### src/rtl/muldiv_pkg.sv
`default_nettype none
// ============================================================================
// Module : muldiv_pkg
// Brief  : Shared definitions for the RV32IM M-extension execute unit:
//          funct3 operation codes, FSM state encoding and operand
//          signedness helpers.
// Ports  : (package - none)
// Rev    : 1.0 - initial release
// ============================================================================
package muldiv_pkg;

  // funct3 encodings of the M-extension operations
  localparam logic [2:0] MULDIV_MUL    = 3'b000;
  localparam logic [2:0] MULDIV_MULH   = 3'b001;
  localparam logic [2:0] MULDIV_MULHSU = 3'b010;
  localparam logic [2:0] MULDIV_MULHU  = 3'b011;
  localparam logic [2:0] MULDIV_DIV    = 3'b100;
  localparam logic [2:0] MULDIV_DIVU   = 3'b101;
  localparam logic [2:0] MULDIV_REM    = 3'b110;
  localparam logic [2:0] MULDIV_REMU   = 3'b111;

  typedef enum logic [1:0] {
    ST_IDLE = 2'd0,
    ST_CALC = 2'd1,
    ST_FIX  = 2'd2,
    ST_DONE = 2'd3
  } state_t;

  // rs1 is treated as signed by MULH, MULHSU, DIV and REM
  function automatic logic is_signed_a(input logic [2:0] op);
    return (op == MULDIV_MULH) || (op == MULDIV_MULHSU) ||
           (op == MULDIV_DIV)  || (op == MULDIV_REM);
  endfunction

  // rs2 is treated as signed by MULH, DIV and REM only
  function automatic logic is_signed_b(input logic [2:0] op);
    return (op == MULDIV_MULH) || (op == MULDIV_DIV) || (op == MULDIV_REM);
  endfunction

endpackage
`default_nettype wire

### src/rtl/muldiv_step.sv
`default_nettype none
// ============================================================================
// Module : muldiv_step
// Brief  : One radix-2 iteration, purely combinational.
//          Multiply: shift-add on the {acc_in, low_in} product register,
//                    low_in holds the not-yet-consumed multiplier bits.
//          Divide  : restoring step; acc_in is the partial remainder,
//                    low_in shifts dividend bits out and quotient bits in.
// Ports  : mode_div  in   1     0 = multiply, 1 = divide
//          acc_in    in   XLEN  accumulator / partial remainder
//          opnd      in   XLEN  multiplicand / divisor magnitude
//          low_in    in   XLEN  multiplier / dividend-quotient register
//          acc_out   out  XLEN  next accumulator
//          low_out   out  XLEN  next low register
// Rev    : 1.0 - initial release
// ============================================================================
module muldiv_step
  import muldiv_pkg::*;
#(
  parameter int XLEN = 32
) (
  input  logic            mode_div,
  input  logic [XLEN-1:0] acc_in,
  input  logic [XLEN-1:0] opnd,
  input  logic [XLEN-1:0] low_in,
  output logic [XLEN-1:0] acc_out,
  output logic [XLEN-1:0] low_out
);

  logic [XLEN:0] w_sum;
  logic [XLEN:0] w_shifted;
  logic          w_ge;

  always_comb begin
    w_sum     = {1'b0, acc_in} + {1'b0, opnd};
    w_shifted = {acc_in, low_in[XLEN-1]};
    // Partial remainder is always below the divisor, so the shifted value
    // fits XLEN+1 bits and the post-subtract value fits XLEN bits.
    w_ge      = (w_shifted >= {1'b0, opnd});
    acc_out   = acc_in;
    low_out   = low_in;
    if (mode_div) begin
      if (w_ge) begin
        acc_out = w_shifted[XLEN-1:0] - opnd;
        low_out = {low_in[XLEN-2:0], 1'b1};
      end else begin
        acc_out = w_shifted[XLEN-1:0];
        low_out = {low_in[XLEN-2:0], 1'b0};
      end
    end else if (low_in[0]) begin
      // add multiplicand, then shift the whole product right by one
      acc_out = w_sum[XLEN:1];
      low_out = {w_sum[0], low_in[XLEN-1:1]};
    end else begin
      acc_out = {1'b0, acc_in[XLEN-1:1]};
      low_out = {acc_in[0], low_in[XLEN-1:1]};
    end
  end

endmodule
`default_nettype wire

### src/rtl/muldiv_unit.sv
`default_nettype none
// ============================================================================
// Module : muldiv_unit
// Brief  : Multi-cycle RV32IM M-extension execute unit (MUL/MULH/MULHSU/
//          MULHU/DIV/DIVU/REM/REMU). Operands are reduced to magnitudes on
//          accept, XLEN radix-2 iterations run in CALC, the sign is restored
//          in FIX. Divide-by-zero and signed overflow complete immediately.
// Ports  : clk      in   1      clock, rising edge
//          rst_n    in   1      synchronous active-low reset
//          start    in   1      request, accepted in IDLE or DONE
//          flush    in   1      kill in-flight op (wins over start)
//          op       in   3      funct3 operation select
//          tag_in   in   TAG_W  destination tag captured with operands
//          a, b     in   XLEN   rs1 / rs2 operands
//          busy     out  1      high in CALC and FIX
//          done     out  1      one-cycle completion pulse
//          result   out  XLEN   result of last completed op
//          tag_out  out  TAG_W  tag of last completed op
// Rev    : 1.0 - initial release
// ============================================================================
module muldiv_unit
  import muldiv_pkg::*;
#(
  parameter int XLEN  = 32,
  parameter int TAG_W = 5
) (
  input  logic             clk,
  input  logic             rst_n,
  input  logic             start,
  input  logic             flush,
  input  logic [2:0]       op,
  input  logic [TAG_W-1:0] tag_in,
  input  logic [XLEN-1:0]  a,
  input  logic [XLEN-1:0]  b,
  output logic             busy,
  output logic             done,
  output logic [XLEN-1:0]  result,
  output logic [TAG_W-1:0] tag_out
);

  localparam int                CNT_W      = $clog2(XLEN);
  localparam logic [CNT_W-1:0]  c_cnt_last = CNT_W'(XLEN - 1);
  localparam logic [XLEN-1:0]   c_most_neg = {1'b1, {(XLEN-1){1'b0}}};

  state_t             r_state;
  logic [2:0]         r_op;
  logic [TAG_W-1:0]   r_tag;
  logic [XLEN-1:0]    r_acc;
  logic [XLEN-1:0]    r_low;
  logic [XLEN-1:0]    r_opnd;
  logic               r_neg;
  logic [CNT_W-1:0]   r_cnt;

  logic               w_sa, w_sb;
  logic [XLEN-1:0]    w_abs_a, w_abs_b;
  logic               w_neg;
  logic               w_div0, w_ovf;
  logic [XLEN-1:0]    w_special_res;
  logic [XLEN-1:0]    w_acc_next, w_low_next;
  logic [2*XLEN-1:0]  w_prod;
  logic [XLEN-1:0]    w_qr;
  logic [XLEN-1:0]    w_fix_res;
  logic               w_accept;

  // ---------------- accept-side operand conditioning ----------------
  always_comb begin
    w_sa    = is_signed_a(op);
    w_sb    = is_signed_b(op);
    w_abs_a = (w_sa && a[XLEN-1]) ? (-a) : a;
    w_abs_b = (w_sb && b[XLEN-1]) ? (-b) : b;
    // remainder takes the dividend's sign; everything else is the xor
    if (op[2] && op[1])
      w_neg = w_sa && a[XLEN-1];
    else
      w_neg = (w_sa && a[XLEN-1]) ^ (w_sb && b[XLEN-1]);
    w_div0  = op[2] && (b == '0);
    // only DIV (100) and REM (110) are signed divides
    w_ovf   = op[2] && !op[0] && (a == c_most_neg) && (b == '1);
    if (w_div0)
      w_special_res = op[1] ? a : '1;
    else
      w_special_res = op[1] ? '0 : a;
    w_accept = start && ((r_state == ST_IDLE) || (r_state == ST_DONE));
  end

  muldiv_step #(
    .XLEN (XLEN)
  ) u_step (
    .mode_div (r_op[2]),
    .acc_in   (r_acc),
    .opnd     (r_opnd),
    .low_in   (r_low),
    .acc_out  (w_acc_next),
    .low_out  (w_low_next)
  );

  // ---------------- sign correction and result select ----------------
  always_comb begin
    w_prod = {r_acc, r_low};
    if (r_neg)
      w_prod = -w_prod;
    w_qr = r_op[1] ? r_acc : r_low;
    if (r_neg)
      w_qr = -w_qr;
    if (r_op[2])
      w_fix_res = w_qr;
    else if (r_op == MULDIV_MUL)
      w_fix_res = w_prod[XLEN-1:0];
    else
      w_fix_res = w_prod[2*XLEN-1:XLEN];
  end

  // ---------------- control FSM and registered outputs ----------------
  always_ff @(posedge clk) begin
    if (!rst_n) begin
      r_state <= ST_IDLE;
      r_op    <= '0;
      r_tag   <= '0;
      r_acc   <= '0;
      r_low   <= '0;
      r_opnd  <= '0;
      r_neg   <= 1'b0;
      r_cnt   <= '0;
      busy    <= 1'b0;
      done    <= 1'b0;
      result  <= '0;
      tag_out <= '0;
    end else if (flush) begin
      r_state <= ST_IDLE;
      busy    <= 1'b0;
      done    <= 1'b0;
    end else begin
      case (r_state)
        ST_IDLE, ST_DONE: begin
          r_state <= ST_IDLE;
          busy    <= 1'b0;
          done    <= 1'b0;
          if (w_accept) begin
            r_op   <= op;
            r_tag  <= tag_in;
            r_acc  <= '0;
            r_low  <= w_abs_a;
            r_opnd <= w_abs_b;
            r_neg  <= w_neg;
            r_cnt  <= '0;
            if (w_div0 || w_ovf) begin
              result  <= w_special_res;
              tag_out <= tag_in;
              r_state <= ST_DONE;
              done    <= 1'b1;
            end else begin
              r_state <= ST_CALC;
              busy    <= 1'b1;
            end
          end
        end
        ST_CALC: begin
          r_acc <= w_acc_next;
          r_low <= w_low_next;
          r_cnt <= r_cnt + CNT_W'(1);
          if (r_cnt == c_cnt_last)
            r_state <= ST_FIX;
        end
        ST_FIX: begin
          result  <= w_fix_res;
          tag_out <= r_tag;
          r_state <= ST_DONE;
          busy    <= 1'b0;
          done    <= 1'b1;
        end
        default: begin
          r_state <= ST_IDLE;
          busy    <= 1'b0;
          done    <= 1'b0;
        end
      endcase
    end
  end

endmodule
`default_nettype wire

### config.mk
export PLATFORM = asap7
export DESIGN_NAME = muldiv_unit
export DESIGN_NICKNAME = d
export VERILOG_FILES = /design/src/rtl/muldiv_pkg.sv /design/src/rtl/muldiv_step.sv /design/src/rtl/muldiv_unit.sv
export SDC_FILE = /design/constraint.sdc
export NUM_CORES = 1
export LEC_CHECK = 0
export ABC_AREA = 1
export BUFFER_PORTS_ARGS = -buffer_cell BUFx2_ASAP7_75t_R
export CAP_MARGIN = 20
export CORE_MARGIN = 1
export CORE_UTILIZATION = 60
export CORNER = BC
export CTS_CLUSTER_SIZE = 12
export DETAILED_ROUTE_END_ITERATION = 12
export PLACE_DENSITY = 0.82
export SETUP_SLACK_MARGIN = 10.0
export SLEW_MARGIN = 20
export SYNTH_ARGS = -nofsm -noshare
export SYNTH_HDL_FRONTEND = slang
export SYNTH_SLANG_ARGS = --single-unit
### constraint.sdc
# times in ps, capacitances in fF
create_clock -name clk -period 340 [get_ports clk]
set_input_delay 51 -clock clk [delete_from_list [all_inputs] [get_ports clk]]
set_output_delay 51 -clock clk [all_outputs]
set_load 2 [all_outputs]
==> results of run 1 <==
## how the worst max path moves through the flow
stage	slack, ps	depth (start not counted)	to
after CTS	28	13	r_acc[16]
final	14	16	result[27]
after global routing	10	16	result[27]
after global placement	20	15	result[26]
after floorplan	49	12	result[17]
after detailed placement	14	15	result[28]
## layout by cell type, fill, tap and decap left out, drive strengths merged, types with 74 or more instances in the layout
master    n
BUF     246
XOR2     87
OAI21   236
NAND2   298
NOR2    301
AO21    374
OA21    172
AND2    168
INV     357
XNOR2    81
AOI21   259
DFFHQN  151
AND3     74
## power by group
group	internal, mW	switching [mW]
registers	0.714	0.0522
logic	0.562	0.751
clock network	0.569	0.353
## cell type report
type,count,area [µm²]
Clock buffer,22,6.36
Multi-Input combinational cell,2250,235
Fill cell,2589,183
Clock inverter,10,1.43
Tap cell,166,4.84
Timing Repair Buffer,224,18.8
Inverter,349,15.5
Sequential cell,151,44.1
## per-layer routing
metal,vias up,track usage,part of all wire
M7,-,0.000547,0.00023
M6,2,0,0.00081
M5,10,0.0441,0.038
M4,319,0.0587,0.17
M3,2475,0.346,0.49
M2,14133,0.367,0.31
M1,9816,-,-
## cell families (layout without fill, tap and decap cells)
group / after synthesis / count (layout) / synth area share
AOI/OAI and AO/OA: 1081 / 1081 / 0.369
xor gates and xnor gates: 168 / 168 / 0.0871
adders and majority gates: 15 / 15 / 0.00683
buffers and inverters: 541 / 605 / 0.0991
DFF: 151 / 151 / 0.142
and+or+nand+nor: 986 / 986 / 0.295
## worst max-delay path: stages (launching register included)
cell and delay, ps:
DFFHQNx1 48, BUFx3 23, NAND2x1 13, NAND2x1 13, NAND2x1 15, NOR2x1 18, NAND2x2 18, NOR3x2 18
NAND2x2 19, OAI21x1 18, NAND2x1 21, INVx2 13, NAND2x1 12, AOI21x1 9, AOI21x1 14, AOI21x1 9
AOI21x1 12
## registers in the layout (all words and copies together) (netlist names), 2 cells and up
| register | flops |
|---|---|
| result | 32 |
| r_op | 3 |
| r_state | 2 |
| r_tag | 5 |
| r_opnd | 32 |
| r_acc | 32 |
| tag_out | 5 |
| r_low | 32 |
| r_cnt | 5 |
## per-stage QoR
stage / cells / cell area, µm²
global route: 3172 / 326
detailed placement: 3127 / 317
floorplan: 2942 / 309
global placement: 3127 / 317
CTS: 3159 / 325
finish: 3172 / 326
## cell usage after synthesis (2+ instances only)
| cell | number |
|---|---|
| BUFx3 | 21 |
| DFFHQNx1 | 151 |
| MAJx2 | 13 |
| OA211x2 | 16 |
| INVx2 | 8 |
| AO21x1 | 374 |
| INVx1 | 340 |
| AOI221x1 | 10 |
| OAI22x1 | 2 |
| BUFx6f | 8 |
| AND3x1 | 68 |
| AND2x2 | 167 |
| NAND2x1 | 293 |
| NAND3x1 | 32 |
| XNOR2x2 | 81 |
| BUFx2 | 154 |
| OR2x2 | 19 |
| AND5x1 | 4 |
| BUFx5 | 5 |
| NOR3x1 | 8 |
| BUFx4f | 3 |
| NOR2x2 | 2 |
| AND3x2 | 3 |
| NOR2x1 | 299 |
| FAx1 | 2 |
| OAI21x1 | 236 |
| OR3x1 | 11 |
| AOI211x1 | 8 |
| AND3x4 | 3 |
| AOI21x1 | 259 |
| OA22x2 | 2 |
| AND4x1 | 55 |
| OR4x1 | 14 |
| NAND2x2 | 5 |
| XOR2x2 | 87 |
| OA21x2 | 172 |
## what timing repair did
action                     CTS  global route
setup buffers                0            10
hold buffers                 0             3
hold endpoints to repair     0             3
setup endpoints to repair    0             2
gates resized for setup      0             2
==> results.txt, run 1 <==
status = complete, no violations
root buffer cell = BUFx8
worst-case clock buffer depth = 2
CTS tree = built
FF-to-FF End = result[27]
antenna-violating nets left = 0
Fin Hold WS = 1.30 ps
vias per cell = 8.43
R2R Setup Slk = 14 ps
final worst slack = 13.6 ps
final hold violations = 0
Clock transition at path regs = 14 ps
Core Util, Final = 0.641
Post-Syn Instances = 2942
wire per inst = 2.73 µm
leakage = 231 nW
die height = 24.7 µm
DR pass1 iterations = 6
crit start category = flip-flop
synth unique cells = 43
core area = 508 µm²
worst-skew pair later-pin latency = 79 ps
post-DP HPWL = 6980 µm
syn avg cell area = 0.105 µm²
Rows = 83
DR iter-0 viols = 545
Slew Limit Fails = 0
RSZ-0062 raised after global routing = no
Period minus WS final = 326 ps
CP required = 387 ps
worst r2r src = r_acc[3]
CTS Sinks = 151
R2R depth = 16
crit path launch = r_acc[3]
Slew Limit Headroom = 0.442
crit path kind = reg -> reg
Overall Power = 3.00 mW
clock skew = 23.0 ps
Initial Util = 0.609
overflow left after global routing = 0
largest net degree at the start of global routing = 66
Final period util = 0.960
final WL = 8670 µm
Worst EP arrival = 373 ps
routed via count = 26.8k
maximum vdd ir drop = 5340 µV
M3 wire length = 4240 µm
die footprint = 610 µm²
# diodes = 0
hold endpoint = r_op[2]
Synth Flop Type = DFFHQNx1
GRT Total Usage = 0.168
Die W = 24.7 µm
synthesized flop and latch total = 151
Fmax = 3.06 GHz
Final Setup Violations = 0
synthesized cell area = 309 µm²
P&R area growth vs syn = 5.25%
Hold/Removal Path Class = in -> reg
I/O Buffers = 114
PD cells = 9220 nW/µm²
Min-Delay Path Depth = 2
fraction of layout instances using a drive strength above 1 = 0.281
Max H-tree Level = 4
first-pass GRT wire length = 12900 µm
gpl congestion = 0.676
top cell type's share of synthesized area = 0.142
largest cells by area after synthesis = DFFHQNx1, AO21x1, AOI21x1
CP Max Fanout = 4
DRT M2 WL = 2660 µm
hold path startpoint = op[2]
# DRC = 0
WL M4 = 1430 µm
pre-CTS WS = 13.5 ps
Synth Warn # = 1
Boundary Pins = 115
setup tns final = 0 ps
vias in the first global route = 23.6k
CTS Buf Count = 17
max_cap viols = 0
post-synthesis sequential area ratio = 0.142
Nets = 3071
measured slew at the worst slew-check pin = 179 ps
Post-Syn Nets = 3020
CP Capture Type = flip-flop
top cell type by total area after synthesis = DFFHQNx1
ys async rst share = 0
Note: power is estimated with default switching activity, not from simulation.
==> run 2, diff against run 1 <==
- SYNTH_HIERARCHICAL: not set -> 1
- SYNTH_MINIMUM_KEEP_SIZE: not set -> 0
==> run 2 against run 1 <==
  * Synthesized cell count grew 9.6%
  * Power grew 8.4%
  * Setup slack gained 2.8 ps
  * Global-route usage grew 0.29 points
  * Sequential power shrank 2.9%
  * Non-clock buffer count grew 14
  * Area after synthesis grew 11%
  * Clock skew shrank 11 ps
  * Routed wire length grew 12%
  * Die area grew 9.8%
  * Worst hold slack gained 7.0 ps
==> results.txt, run 2 <==
CTS tree = built
Hold/Removal Path Class = in -> reg
# diodes = 0
most frequent cells in the layout = NAND2x1, INVx1, OAI21x1
Boundary Pins = 115
post-synthesis sequential area ratio = 0.129
FF-to-FF End = r_acc[25]
top cell type's share of synthesized area = 0.129
Synth top cells by count = NAND2x1, INVx1, OAI21x1
GRT Total Usage = 0.171
die footprint = 670 µm²
hold buffers post-CTS = 0
max_cap viols = 0
vias in the first global route = 25.9k
gpl congestion = 0.711
hold path startpoint = op[2]
Period minus WS final = 324 ps
Final period util = 0.952
status = complete, no violations
clock skew = 11.8 ps
Worst path slowest cell = DFFHQNx1
Synth Flop Type = DFFHQNx1
root buffer cell = BUFx8
vias per cell = 8.35
synthesized flop and latch total = 151
worst-case clock buffer depth = 2
CP required = 393 ps
final cell count without fillers = 3474
pre-CTS WS = 24.2 ps
WL M4 = 1390 µm
Post-Syn Instances = 3225
top cell type by total area after synthesis = DFFHQNx1
R2R Setup Slk = 16 ps
setup tns final = 0 ps
worst r2r src = r_opnd[23]
DR iter-0 viols = 541
Clock transition at path regs = 11 ps
CP delay by family, top = simple AND/OR/NAND/NOR gates
core area = 566 µm²
largest cells by area after synthesis = DFFHQNx1, OAI21x1, AOI21x1
Nets = 3363
Synth Warn # = 33
maximum vdd ir drop = 5240 µV
fraction of layout instances using a drive strength above 1 = 0.259
DP Area = 351 µm²
P&R area growth vs syn = 4.73%
crit path launch = r_opnd[23]
crit start category = flip-flop
Final Setup Violations = 0
overflow left after global routing = 0
final hold violations = 0
# DRC = 0
CTS Sinks = 151
Die W = 25.9 µm
CTS Buf Count = 17
R2R depth = 15
placed cell count = 3442
synthesized cell area = 342 µm²
synth unique cells = 41
largest net degree at the start of global routing = 66
RSZ-0062 raised after global routing = no
ys async rst share = 0
crit path kind = reg -> reg
die height = 25.9 µm
Critical path buffers and inverters = 3
layout filler cell count = 2834
Initial Util = 0.605
syn avg cell area = 0.106 µm²
DRT M2 WL = 2870 µm
Min-Delay Path Depth = 2
leakage = 257 nW
post-DP HPWL = 7940 µm
Slew Limit Fails = 0
CP Capture Type = flip-flop
wire per inst = 2.78 µm
final WL = 9670 µm
cell chain of the critical path = INVx1, XOR2x2, NOR2x2, NAND2x2, NOR2x2, NAND2x2, INVx2, NAND2x1, NAND2x1, AOI21x1, BUFx8, NOR2x1, OAI21x1, AO22x1, AND2x2
Rows = 88
hold endpoint = r_op[2]
Fmax = 3.09 GHz
final non-filler cell area = 359 µm²
measured slew at the worst slew-check pin = 168 ps
antenna-violating nets left = 0
Slew Limit Headroom = 0.474
M3 wire length = 4840 µm
DR pass1 iterations = 4
Max H-tree Level = 4
I/O Buffers = 114
Post-Syn Nets = 3303
commonest non-fill, non-tap cell in the layout = NAND2x1
Worst EP arrival = 377 ps
PD cells = 9070 nW/µm²
CP Max Fanout = 32
most common cell in the netlist = NAND2x1
first-pass GRT wire length = 14300 µm
CP max stage delay = 39 ps
routed via count = 29.0k
worst-skew pair later-pin latency = 68 ps
final worst slack = 16.4 ps
run 2: worst register-to-register path: stages, from the launching register on:
cell and delay, ps:
DFFHQNx1 39, INVx1 22, XOR2x2 40, NOR2x2 17
NAND2x2 18, NOR2x2 16, NAND2x2 14, INVx2 7
NAND2x1 11, NAND2x1 11, AOI21x1 11, BUFx8 30
NOR2x1 32, OAI21x1 12, AO22x1 17, AND2x2 14
run 2: cells by family (layout without fill, tap and decap cells):
group                    after synthesis  in the layout  share of synthesized area
XOR/XNOR                             206            206                     0.0966
flip-flops                           151            151                      0.129
buffers and inverters                609            682                      0.103
AO/OA/AOI/OAI                       1108           1108                      0.357
AND/OR/NAND/NOR                     1143           1143                      0.311
adder cells (fa/ha/maj)                8              8                    0.00349
run 2: cell type report:
type | count | area (µm²) | share of cell area
Sequential cell | 151 | 44.0 | 0.123
Multi-Input combinational cell | 2465 | 263 | 0.733
Timing Repair Buffer | 238 | 20.1 | 0.0561
Clock buffer | 24 | 7.00 | 0.0195
Inverter | 412 | 18.3 | 0.0510
Tap cell | 176 | 5.13 | 0.0143
Clock inverter | 8 | 1.06 | 0.00297
run 2: worst max-delay path by stage:
stage                            to  slack (ps)  cells past startpoint
after floorplan           r_acc[25]          26                     18
after global placement    r_acc[30]          28                     16
after detailed placement  r_acc[25]          24                     14
after CTS                 r_acc[25]          22                     14
after global routing      r_acc[25]          11                     15
final                     r_acc[25]          16                     15
run 2: stage by stage:
stage	total power, mW	utilization	hold slack, ps
floorplan	2.08	-	34.8
global placement	2.26	0.620	36.6
detailed placement	2.28	0.620	36.8
CTS	3.23	0.634	6.80
global route	3.32	0.634	5.87
finish	3.25	0.634	8.34
run 2: per-layer routing:
metal,vias up,global-route usage,part of all wire
M7,-,0.00783,0.0054
M3,2628,0.360,0.50
M5,12,0.0606,0.053
M6,12,0.000465,0.00083
M1,10553,-,-
M2,15473,0.355,0.30
M4,343,0.0480,0.14
run 2: report_power, final:
group	leakage, nW	switching [mW]	total, mW	internal (mW)
clock	7.69	0.356	0.966	0.610
sequential	24.8	0.0325	0.744	0.711
combinational	224	0.947	1.54	0.597
run 2: timing repair:
action | CTS | global route
hold endpoints to repair | 0 | 0
resized for setup | 0 | 1
setup buffers | 0 | 0
setup endpoints to repair | 0 | 1
==> run 3, diff against run 2 <==
- CORE_UTILIZATION: 60 -> 58
- PLACE_DENSITY: 0.82 -> 0.83
- clock period: 340 -> 263 ps (I/O delays scaled with it)
==> run 3 against run 2 <==
  * The flow now finishes with violations (negative setup slack)
  * Utilization rose by 7.5 points
  * Sequential share of layout area fell by 1.5 points
  * Flip-flop and latch count did not move
  * Combinational power rose by 60%
  * Setup slack got worse by 46 ps
  * Final cell count rose by 15%
  * Critical endpoint is now r_acc[20]
  * Highest routed layer unchanged
  * Via count rose by 9.3%
  * Register-to-register slack got worse by 46 ps
==> results.txt, run 3 (synthesis gave the netlist of run 2 again) <==
R2R Setup Slk = -29 ps
Worst EP arrival = 352 ps
final worst slack = -29.3 ps
wire per inst = 2.70 µm
CTS tree = built
Die W = 26.3 µm
P&R area growth vs syn = 20.6%
GRT Total Usage = 0.179
max_cap viols = 0
Core Util, Final = 0.709
pre-CTS WS = -20.2 ps
most frequent cells in the layout = BUFx3, NAND2x1, OAI21x1
M3 wire length = 5400 µm
failing checks = negative setup slack
Hold/Removal Path Class = in -> reg
maximum vdd ir drop = 6840 µV
CTS Sinks = 151
Slew Limit Headroom = 0.429
layout filler cell count = 2394
root buffer cell = BUFx8
post-DP HPWL = 8390 µm
first-pass GRT wire length = 15500 µm
Slew Limit Fails = 0
Final Setup Violations = 45
clock skew = 8.77 ps
Fmax = 3.42 GHz
crit path launch = r_acc[26]
fraction of layout instances using a drive strength above 1 = 0.389
WL M4 = 1530 µm
vias in the first global route = 28.1k
commonest non-fill, non-tap cell in the layout = BUFx3
R2R depth = 16
# DRC = 0
measured slew at the worst slew-check pin = 183 ps
gpl congestion = 0.650
CP Capture Type = flip-flop
antenna-violating nets left = 0
overflow left after global routing = 0
largest net degree at the start of global routing = 50
# diodes = 0
RSZ-0062 raised after global routing = yes
final hold violations = 0
DRT M2 WL = 3130 µm
CTS Buf Count = 17
final WL = 10800 µm
Nets = 3884
Final period util = 1.11
status = complete, but fails checks
die height = 26.3 µm
Critical path buffers and inverters = 6
worst r2r src = r_acc[26]
Clock transition at path regs = 15 ps
die footprint = 692 µm²
Max H-tree Level = 4
Boundary Pins = 115
CP required = 323 ps
CP delay by family, top = buffers and inverters
worst setup path end = r_acc[20]
CP max stage delay = 45 ps
cell chain of the critical path = INVx2, XNOR2x2, INVx2, NOR2x1, NAND2x1, INVx2, NAND3x1, OAI21x1, INVx1, NAND2x2, BUFx6f, BUFx6f, OAI21x1, OAI21x1, AO22x1, AND2x2
DP Area = 392 µm²
Worst path slowest cell = DFFHQNx1
final non-filler cell area = 413 µm²
worst-skew pair later-pin latency = 67 ps
Period minus WS final = 292 ps
core area = 583 µm²
FF-to-FF End = r_acc[20]
vias per cell = 7.94
Initial Util = 0.588
crit path kind = reg -> reg
I/O Buffers = 114
crit start category = flip-flop
PD cells = 11500 nW/µm²
worst-case clock buffer depth = 2
critical path depth in cells = 16
routed via count = 31.7k
Rows = 89
CP Max Fanout = 5
DR iter-0 viols = 602
leakage = 323 nW
DR pass1 iterations = 4
run 3: cell type report:
type / count / area, µm² / area share
inverters: 412 / 18.9 / 0.0458
flip-flops and latches: 151 / 44.4 / 0.107
clock buffers: 26 / 7.74 / 0.0187
repair buffers: 759 / 70.0 / 0.169
well taps: 178 / 5.19 / 0.0126
clock inverters: 5 / 0.467 / 0.00113
multi-input cells: 2465 / 266 / 0.645
run 3: metal layers:
layer  global-route usage  up-vias  part of all wire
M1                      -    11595                 -
M2                  0.368    16781              0.29
M3                  0.377     2883              0.50
M4                 0.0469      434              0.14
M5                 0.0761       10             0.065
M6                      0        6          0.000093
M7                0.00104        -            0.0011
run 3: how the worst min path moves through the flow:
stage | from | end | slack [ps] | depth (start not counted)
after floorplan | r_op[0] | r_op[0] | 35 | 1
after global placement | r_op[0] | r_op[0] | 38 | 1
after detailed placement | r_op[0] | r_op[0] | 39 | 1
after CTS | b[21] | r_opnd[21] | 0.04 | 3
after global routing | b[21] | r_opnd[21] | 1 | 3
final | b[21] | r_opnd[21] | 3 | 3
run 3: repair_timing:
action,CTS,global route
setup buffers,34,34
hold buffers,12,0
gates resized for setup,74,56
setup endpoints to repair,60,63
pin swaps,78,87
cloned,3,2
endpoints found under the hold margin,13,0
run 3: worst min-delay path, delay by kind of cell:
family                    cells  cell delay [ps]
xor gates and xnor gates      1               19
buffers and inverters         1               15
AOI/OAI and AO/OA             1                7
run 3: metrics by stage:
step | power, mW | hold WS, ps | TNS [ps] | std cells
floorplan | 2.70 | 34.8 | -1217 | 3225
global placement | 3.23 | 38.0 | -402 | 3880
detailed placement | 3.25 | 38.5 | -536 | 3880
CTS | 4.61 | 0.0448 | -482 | 3960
global route | 4.81 | 1.49 | -1083 | 3996
finish | 4.74 | 2.82 | -840 | 3996
run 3: where the power goes:
group | leakage (nW) | switching [mW] | total, mW | internal, mW
Combinational | 289 | 1.37 | 2.46 | 1.09
Sequential | 25.7 | 0.0360 | 0.958 | 0.922
Clock | 8.14 | 0.453 | 1.32 | 0.866
Total | 323 | 1.86 | 4.74 | 2.88
